### config.mk
export PLATFORM = asap7
export DESIGN_NAME = aes_stream_ctrl
export DESIGN_NICKNAME = d
export VERILOG_FILES = /design/src/rtl/aes_stream_ctrl.sv
export SDC_FILE = /design/constraint.sdc
export NUM_CORES = 2
export LEC_CHECK = 0
export BUFFER_PORTS_ARGS = -buffer_cell BUFx2_ASAP7_75t_R
export CAP_MARGIN = 5
export CORE_MARGIN = 1
export CORE_UTILIZATION = 30
export CORNER = TC
export CTS_CLUSTER_SIZE = 14
export DETAILED_ROUTE_END_ITERATION = 10
export PLACE_DENSITY = 0.59
export SYNTH_ARGS = -nofsm -noshare
export SYNTH_HDL_FRONTEND = slang
export SYNTH_SLANG_ARGS = --single-unit
### constraint.sdc
# times in ps, capacitances in fF
create_clock -name clock -period 518 [get_ports clock]
set_input_delay 77.7 -clock clock [delete_from_list [all_inputs] [get_ports clock]]
set_output_delay 77.7 -clock clock [all_outputs]
set_load 2 [all_outputs]
### src/rtl/aes_stream_ctrl.sv
`default_nettype none
// ============================================================================
// Module      : aes_stream_ctrl (with companion package aes_pkg)
// Description : Request/response initiator for a one-shot AES core. It takes
//               a key/mode config, then a valid/ready stream of 128-bit
//               blocks. For each block it issues a single core request and
//               returns the result on a valid/ready output stream.
//               Supported modes are ECB encrypt, ECB decrypt and CTR
//               (keystream XOR).
//
// Ports       : clock      - rising-edge clock
//               reset      - asynchronous, active-low reset
//               cfg_*      - config handshake (key, mode, CTR initial counter)
//               in_*       - input block stream (valid/ready, data, last)
//               out_*      - output block stream (valid/ready, data, last)
//               busy       - high whenever a message is in progress
//               aes_in     - request to the core (enable pulse, func, data)
//               aes_out    - response from the core (ready pulse, data)
//
// Revision    : 1.0 - initial release
// ============================================================================

package aes_pkg;

    // Request to the AES core. enable is a one-cycle strobe; func and data
    // are held stable until the core answers.
    typedef struct packed {
        logic         enable;
        logic [1:0]   func;
        logic [255:0] data;
    } aes_in_type;

    // Response from the AES core. ready is a one-cycle strobe; only the low
    // 128 bits of data carry a block result.
    typedef struct packed {
        logic         ready;
        logic [255:0] data;
    } aes_out_type;

endpackage

module aes_stream_ctrl #(
    parameter logic [1:0] FUNC_KEY = 2'd0,
    parameter logic [1:0] FUNC_ENC = 2'd1,
    parameter logic [1:0] FUNC_DEC = 2'd2
) (
    input  logic                 clock,
    input  logic                 reset,

    input  logic                 cfg_valid,
    output logic                 cfg_ready,
    input  logic [255:0]         cfg_key,
    input  logic [1:0]           cfg_mode,
    input  logic [127:0]         cfg_iv,

    input  logic                 in_valid,
    output logic                 in_ready,
    input  logic [127:0]         in_data,
    input  logic                 in_last,

    output logic                 out_valid,
    input  logic                 out_ready,
    output logic [127:0]         out_data,
    output logic                 out_last,

    output logic                 busy,

    output aes_pkg::aes_in_type  aes_in,
    input  aes_pkg::aes_out_type aes_out
);

    // Internal mode encoding. Config mode 3 is folded into ECB encrypt when
    // latched, so only these three values ever appear in r_mode.
    localparam logic [1:0] c_MODE_ECB_ENC = 2'd0;
    localparam logic [1:0] c_MODE_ECB_DEC = 2'd1;
    localparam logic [1:0] c_MODE_CTR     = 2'd2;

    typedef enum logic [2:0] {
        ST_IDLE     = 3'd0,
        ST_KEY_REQ  = 3'd1,
        ST_KEY_WAIT = 3'd2,
        ST_WAIT_IN  = 3'd3,
        ST_BLK_REQ  = 3'd4,
        ST_BLK_WAIT = 3'd5,
        ST_OUT      = 3'd6
    } state_t;

    state_t         r_state;
    state_t         w_state_nxt;

    logic [1:0]     r_mode;
    logic [127:0]   r_ctr;
    logic [127:0]   r_blk;        // latched input block (XOR operand in CTR)
    logic           r_last;
    logic [1:0]     r_func;       // request func presented to the core
    logic [255:0]   r_data;       // request data presented to the core
    logic           r_out_valid;
    logic [127:0]   r_out_data;
    logic           r_out_last;

    logic           w_cfg_fire;
    logic           w_in_fire;
    logic           w_blk_done;
    logic           w_out_fire;
    logic           w_req;
    logic           w_is_ctr;
    logic [127:0]   w_resp;
    logic           w_unused_resp_hi;

    // ------------------------------------------------------------------
    // Handshake decode. Core ready is only honoured in the wait states;
    // a stray strobe anywhere else has no effect.
    // ------------------------------------------------------------------
    assign w_cfg_fire = (r_state == ST_IDLE)     && cfg_valid;
    assign w_in_fire  = (r_state == ST_WAIT_IN)  && in_valid;
    assign w_blk_done = (r_state == ST_BLK_WAIT) && aes_out.ready;
    assign w_out_fire = (r_state == ST_OUT)      && out_ready;
    assign w_req      = (r_state == ST_KEY_REQ)  || (r_state == ST_BLK_REQ);
    assign w_is_ctr   = (r_mode == c_MODE_CTR);
    assign w_resp     = aes_out.data[127:0];

    // The upper response half only matters for key expansion, which this
    // block never reads back.
    assign w_unused_resp_hi = ^aes_out.data[255:128];

    // ------------------------------------------------------------------
    // State register
    // ------------------------------------------------------------------
    always_ff @(posedge clock or negedge reset) begin
        if (!reset) begin
            r_state <= ST_IDLE;
        end else begin
            r_state <= w_state_nxt;
        end
    end

    // ------------------------------------------------------------------
    // Next-state logic. Request states last exactly one cycle, which is
    // what makes the enable strobe a single-cycle pulse.
    // ------------------------------------------------------------------
    always_comb begin
        w_state_nxt = r_state;
        case (r_state)
            ST_IDLE: begin
                if (cfg_valid) begin
                    w_state_nxt = ST_KEY_REQ;
                end
            end
            ST_KEY_REQ: begin
                w_state_nxt = ST_KEY_WAIT;
            end
            ST_KEY_WAIT: begin
                if (aes_out.ready) begin
                    w_state_nxt = ST_WAIT_IN;
                end
            end
            ST_WAIT_IN: begin
                if (in_valid) begin
                    w_state_nxt = ST_BLK_REQ;
                end
            end
            ST_BLK_REQ: begin
                w_state_nxt = ST_BLK_WAIT;
            end
            ST_BLK_WAIT: begin
                if (aes_out.ready) begin
                    w_state_nxt = ST_OUT;
                end
            end
            ST_OUT: begin
                if (out_ready) begin
                    w_state_nxt = r_out_last ? ST_IDLE : ST_WAIT_IN;
                end
            end
            default: begin
                w_state_nxt = ST_IDLE;
            end
        endcase
    end

    // ------------------------------------------------------------------
    // Config latch and core request registers. func/data are loaded on the
    // accepting handshake so they are already valid in the request cycle
    // and simply stay put until the next load.
    // ------------------------------------------------------------------
    always_ff @(posedge clock or negedge reset) begin
        if (!reset) begin
            r_mode <= c_MODE_ECB_ENC;
            r_ctr  <= '0;
            r_blk  <= '0;
            r_last <= 1'b0;
            r_func <= '0;
            r_data <= '0;
        end else begin
            if (w_cfg_fire) begin
                r_mode <= (cfg_mode == 2'd3) ? c_MODE_ECB_ENC : cfg_mode;
                r_ctr  <= cfg_iv;
                r_func <= FUNC_KEY;
                r_data <= cfg_key;
            end

            if (w_in_fire) begin
                r_blk  <= in_data;
                r_last <= in_last;
                r_func <= (r_mode == c_MODE_ECB_DEC) ? FUNC_DEC : FUNC_ENC;
                r_data <= {128'b0, (w_is_ctr ? r_ctr : in_data)};
            end

            // Counter advances once the keystream for the current value is
            // consumed; natural 128-bit overflow wraps all-ones to zero.
            if (w_blk_done && w_is_ctr) begin
                r_ctr <= r_ctr + 128'd1;
            end
        end
    end

    // ------------------------------------------------------------------
    // Output stream registers
    // ------------------------------------------------------------------
    always_ff @(posedge clock or negedge reset) begin
        if (!reset) begin
            r_out_valid <= 1'b0;
            r_out_data  <= '0;
            r_out_last  <= 1'b0;
        end else begin
            if (w_blk_done) begin
                r_out_valid <= 1'b1;
                r_out_data  <= w_is_ctr ? (w_resp ^ r_blk) : w_resp;
                r_out_last  <= r_last;
            end else if (w_out_fire) begin
                r_out_valid <= 1'b0;
            end
        end
    end

    // ------------------------------------------------------------------
    // Port drive
    // ------------------------------------------------------------------
    assign cfg_ready = (r_state == ST_IDLE);
    assign in_ready  = (r_state == ST_WAIT_IN);
    assign busy      = (r_state != ST_IDLE);
    assign out_valid = r_out_valid;
    assign out_data  = r_out_data;
    assign out_last  = r_out_last;

    always_comb begin
        aes_in        = '0;
        aes_in.enable = w_req;
        aes_in.func   = r_func;
        aes_in.data   = r_data;
    end

endmodule

`default_nettype wire

; Word-level counts from Yosys, hierarchy flattened
; Index checks and enable logic that the tools add are counted.
[word_totals]
out_inout_bits = 392
elab_cells = 57
register_bits = 650
[op_classes]
addsub = 1
reduce_logical = 12
eq_ne = 14
n_bitwise = 1
mux = 19
[op_table]
columns = operator, count
row1 = 128-bit two-way mux, 4
row2 = 256-bit two-way mux, 2
row3 = "128-bit by 1-bit adder with 128-bit output, second input constant", 1
row4 = 128-bit XOR, 1
row5 = 3-bit case mux with 7 select lines, 1
row6 = 3-bit two-way mux, 5
row7 = 2-bit two-way mux, 5
row8 = "2-bit inequality test, second input constant", 5
row9 = "3-bit == test, second input constant", 3
row10 = "3-bit by 2-bit == test with 1-bit output, second input constant", 2
row11 = 2-bit nonzero test, 3
row12 = 1-bit logical AND, 5
row13 = 5-bit AND reduction, 1
row14 = "2-bit == test, second input constant", 2
row15 = "3-bit by 1-bit == test with 1-bit output, second input constant", 1
row16 = 3-bit zero test, 1
row17 = 3-bit nonzero test, 1
row18 = "2-bit by 1-bit == test with 1-bit output, second input constant", 1
row19 = 1-bit two-way mux, 2
row20 = 1-bit logical OR, 1

; Depth between registers and ports, before layout
[logic_depth]
ltp_word = 4
mapped_depth = 9
depth_no_buf = 7

; Least setup slack after synthesis
; No wires, ideal clock.
[synth_timing]
path_kind = register -> register
startpoint = reg r_ctr[3]
endpoint = reg r_ctr[48]
slack_ps = 114.2
required_ps = 509.5
synth_period_minus_slack_ps = 403.8
stages_incl_launch_ff = 9
n_path_buf = 1
t_arrival_ps = 395.3
setup_ps = 8.5
cell_sequence = DFFASRHQNx1 > OR4x1 > OR2x2 > BUFx2 > OR5x1 > OR2x2 > OR5x1 > OR3x1 > OA211x2
[synth_via]
elab_chain_len = 2
[synth_lines]
columns = item, line_no
row1 = start: declaration, 92  ; logic [127:0] r_ctr;
row2 = start signal: assignment, 197  ; r_ctr <= cfg_iv;
row3 = start signal: assignment, 212  ; r_ctr <= r_ctr + 128'd1;
row4 = 128-bit by 1-bit adder with 128-bit output, 212
row5 = 128-bit two-way mux, 211  ; if (w_blk_done && w_is_ctr) begin
; No other way between the ends.
; A chain may end at the register's enable or synchronous reset.

; Final worst setup path
[layout_timing]
startpoint = reg r_state[0]
endpoint = out busy
[layout_via]
elab_chain_len = 1
[layout_lines]
columns = item, line_no
row1 = start: declaration, 88  ; state_t r_state;
row2 = start signal: assignment, 133  ; r_state <= w_state_nxt;
row3 = 3-bit nonzero test, 241  ; assign busy = (r_state != ST_IDLE);
row4 = end: declaration, 66  ; output logic busy,
; No other way between the ends.

==> impl_metrics.py <==
metrics = {
    "status": {
        "status": "finished, final reports clean",
    },
    "power_and_ir_drop": {
        "p_leak_nw": 470,
        "p_clk_frac": 0.148,
        "combPwrFrac": 0.498,
        "power_w": 0.00838,
        "ir_drop_mv": 4.47,
        "seqPwrFrac": 0.354,
        "p_switching_w": 0.00319,
        "powerDensity_nw_per_um2": 12100,
        "switching_share": 0.381,
        "internal_power_w": 0.00519,
    },
    "final_layout": {
        "design_area_um2": 691,
        "most-common-layout-cells": "BUFx2 (1603), DFFASRHQNx1 (650), TIEHIx1 (650), AO21x1 (615), INVx1 (531)",
        "syn_to_final_growth_pct": 30.5,
        "antenna_cells": 0,
        "final_common_cell": "BUFx2",
        "num-nets-final": 6673,
        "drive_gt1_frac": 0.388,
    },
    "critical_path": {
        "cp.arrival_ps": 416,
        "path_class": "reg2out",
        "worstPathRequired_ps": 440,
        "cp_slowest_cell": "DFFASRHQNx1",
        "path_max_fanout": 71,
        "startpoint_type": "register",
        "endpoint_kind": "output port",
        "path_cells": "BUFx3, AND3x1, BUFx10, INVx1, BUFx2",
        "max_stage_delay_ps": 59,
    },
    "synthesis": {
        "synthFlopType": "DFFASRHQNx1",
        "async_flop_share": 1.00,
        "synth_area_per_cell_um2": 0.139,
        "synthCells": 3817,
        "seq_area_frac_synth": 0.465,
        "ys_ff_latch": 650,
        "yosys_warnings": 1,
        "synthesis.area_um2": 530,
        "synthDistinctLibCells": 36,
    },
    "job": {
        "max-cap-violations": 0,
    },
    "route": {
        "vias": 49500,
        "drt-total-wl_um": 21300,
        "drc": 0,
        "drtIter0Drc": 1524,
        "antenna_left": 0,
        "drt_first_pass_iters": 5,
        "routed_via_density": 7.88,
        "routedWlPerCell_um": 3.39,
    },
    "clock_network": {
        "cts_sinks": 650,
        "clock-root-buffer": "BUFx8",
        "clock_latency_ps": 110,
        "cts_tree": "built",
        "clock_path_buffers": 3,
        "cts_setup_buffers": 0,
        "cts_max_level": 2,
        "clk_pin_slew_ps": 15,
        "cts_buffers": 52,
    },
    "floorplan": {
        "start_util": 0.302,
        "io_pins": 1169,
        "dieHeight_um": 44.0,
        "die_w_um": 44.0,
        "rows": 155,
        "die-area_um2": 1940,
        "fp.coreArea_um2": 1760,
    },
    "global_routing": {
        "grt_pass1_wl_um": 29500,
        "grt_overflow": 0,
        "grt_use_total": 0.126,
        "grt_pass1_vias": 42800,
        "grt_max_degree": 137,
    },
    "sta": {
        "worst_slew_pin_slew_ps": 308,
        "setup-violations-final": 0,
        "whs_ps": 9.09,
        "slew_viol_final": 0,
        "tns_ps": 0,
        "timing_hold_violations_final": 0,
        "rsz0062_at_grt": "false",
        "max_freq_mhz": 2030,
        "fin_crit_ps": 494,
        "post-route-period-util": 0.953,
        "maxSlewHeadroom": 0.0379,
        "finalClockSkew_ps": 13.2,
    },
    "placed_design": {
        "dpl_cell_area_um2": 633,
        "globalplace.congestion": 0.600,
        "io_buffers": 1040,
        "dp_hpwl_um": 15600,
    },
    "min_path": {
        "hp-class": "in2reg",
    },
}
==> worst paths after layout <==
| path | start | to | slack (ps) | depth (start not counted) |
|---|---|---|---|---|
| min in group asynchronous | reset | out_data[62]$_DFFE_PN0P_ | 13 | 3 |
| worst min register to register | r_data[255]$_DFFE_PN0P_ | r_data[255]$_DFFE_PN0P_ | 68 | 2 |
| worst max-delay path | r_state[0]$_DFFE_PN0P_ | busy | 24 | 5 |
| worst min-delay path | cfg_iv[7] | r_ctr[7]$_DFFE_PN0P_ | 9 | 3 |
| max in group asynchronous | reset | out_data[10]$_DFFE_PN0P_ | 358 | 4 |
| worst max register to register | r_ctr[8]$_DFFE_PN0P_ | r_ctr[121]$_DFFE_PN0P_ | 39 | 7 |
==> routing by layer <==
| layer | track usage | wire length, µm |
|---|---|---|
| M5 | 0.0433 | 1260 |
| M6 | 0 | 0 |
| M7 | 0 | 0 |
| M2 | 0.306 | 7850 |
| M4 | 0.0521 | 3130 |
| M3 | 0.224 | 9070 |
==> registers in the layout, summed over array words and instances, names as in the netlist <==
signal     cells
r_data       256
out_data     128
r_blk        128
r_ctr        128
r_state        3
r_func         2
r_mode         2
out_last       1
out_valid      1
r_last         1
==> kinds of logic (layout without fill, tap and decap cells) <==
kind of cell    Yosys count  after routing  share of synthesized area
simple gates            975            975                      0.169
compound gates         1209           1209                      0.238
other cells               1            650                  0.0000826
buf+inv                 849           2281                     0.0876
flops                   650            650                      0.465
xor+xnor                133            133                     0.0403
==> synthesized netlist by cell type (26+ instances only) <==
cell         instances  share of area
OR2x2               54         0.0089
AO21x1             615           0.10
DFFASRHQNx1        650           0.47
OA21x2             165          0.032
OA211x2            162          0.036
NOR2x1             238          0.039
AO221x1            139          0.038
XNOR2x2            131          0.040
AO32x1              66          0.015
NAND2x1             26         0.0043
AND3x1             221          0.036
BUFx2              315          0.043
OR5x1               36         0.0079
INVx1              533          0.044
OR3x1              219          0.036
OAI21x1             26         0.0057
OR4x1              142          0.027
==> cell type report <==
class	instances	area [µm²]
clock inverter	3	0.642
inverter	533	23.4
fill	8793	1060
clock buffer	53	16.0
tap	388	11.3
tie	650	28.4
multi-input combinational	2317	237
sequential	650	246
timing repair buffer	1692	128
==> stage by stage <==
stage / setup WS, ps / instances / util
3_3_place_gp: 48.8 / 5664 / 0.360
4_1_cts: 41.1 / 6283 / 0.393
3_5_place_dp: 42.8 / 5664 / 0.360
6_report: 24.4 / 6286 / 0.394
5_1_grt: 15.0 / 6286 / 0.394
2_1_floorplan: 114 / 4466 / -
==> critical path, delay by kind of cell (launching register included) <==
family	cells	cell delay, ps
and+or+nand+nor	1	44
buffers and inverters	4	139
DFF	1	59
==> timing repair <==
| item | in CTS | in global routing |
|---|---|---|
| gates resized for setup | 0 | 0 |
| endpoints found under the hold margin | 521 | 1 |
| hold buffers | 563 | 1 |
==> power by group through the flow <==
stage	combinational (W)	clock, W	sequential, W
final	0.00417	0.00124	0.00296
after CTS	0.00416	0.00125	0.00295
after detailed placement	0.00406	0	0.00298
after global routing	0.00436	0.00130	0.00300
after floorplan	0.00306	0	0.00289
after global placement	0.00405	0	0.00297
No activity file was read; power rests on OpenSTA's default activity.
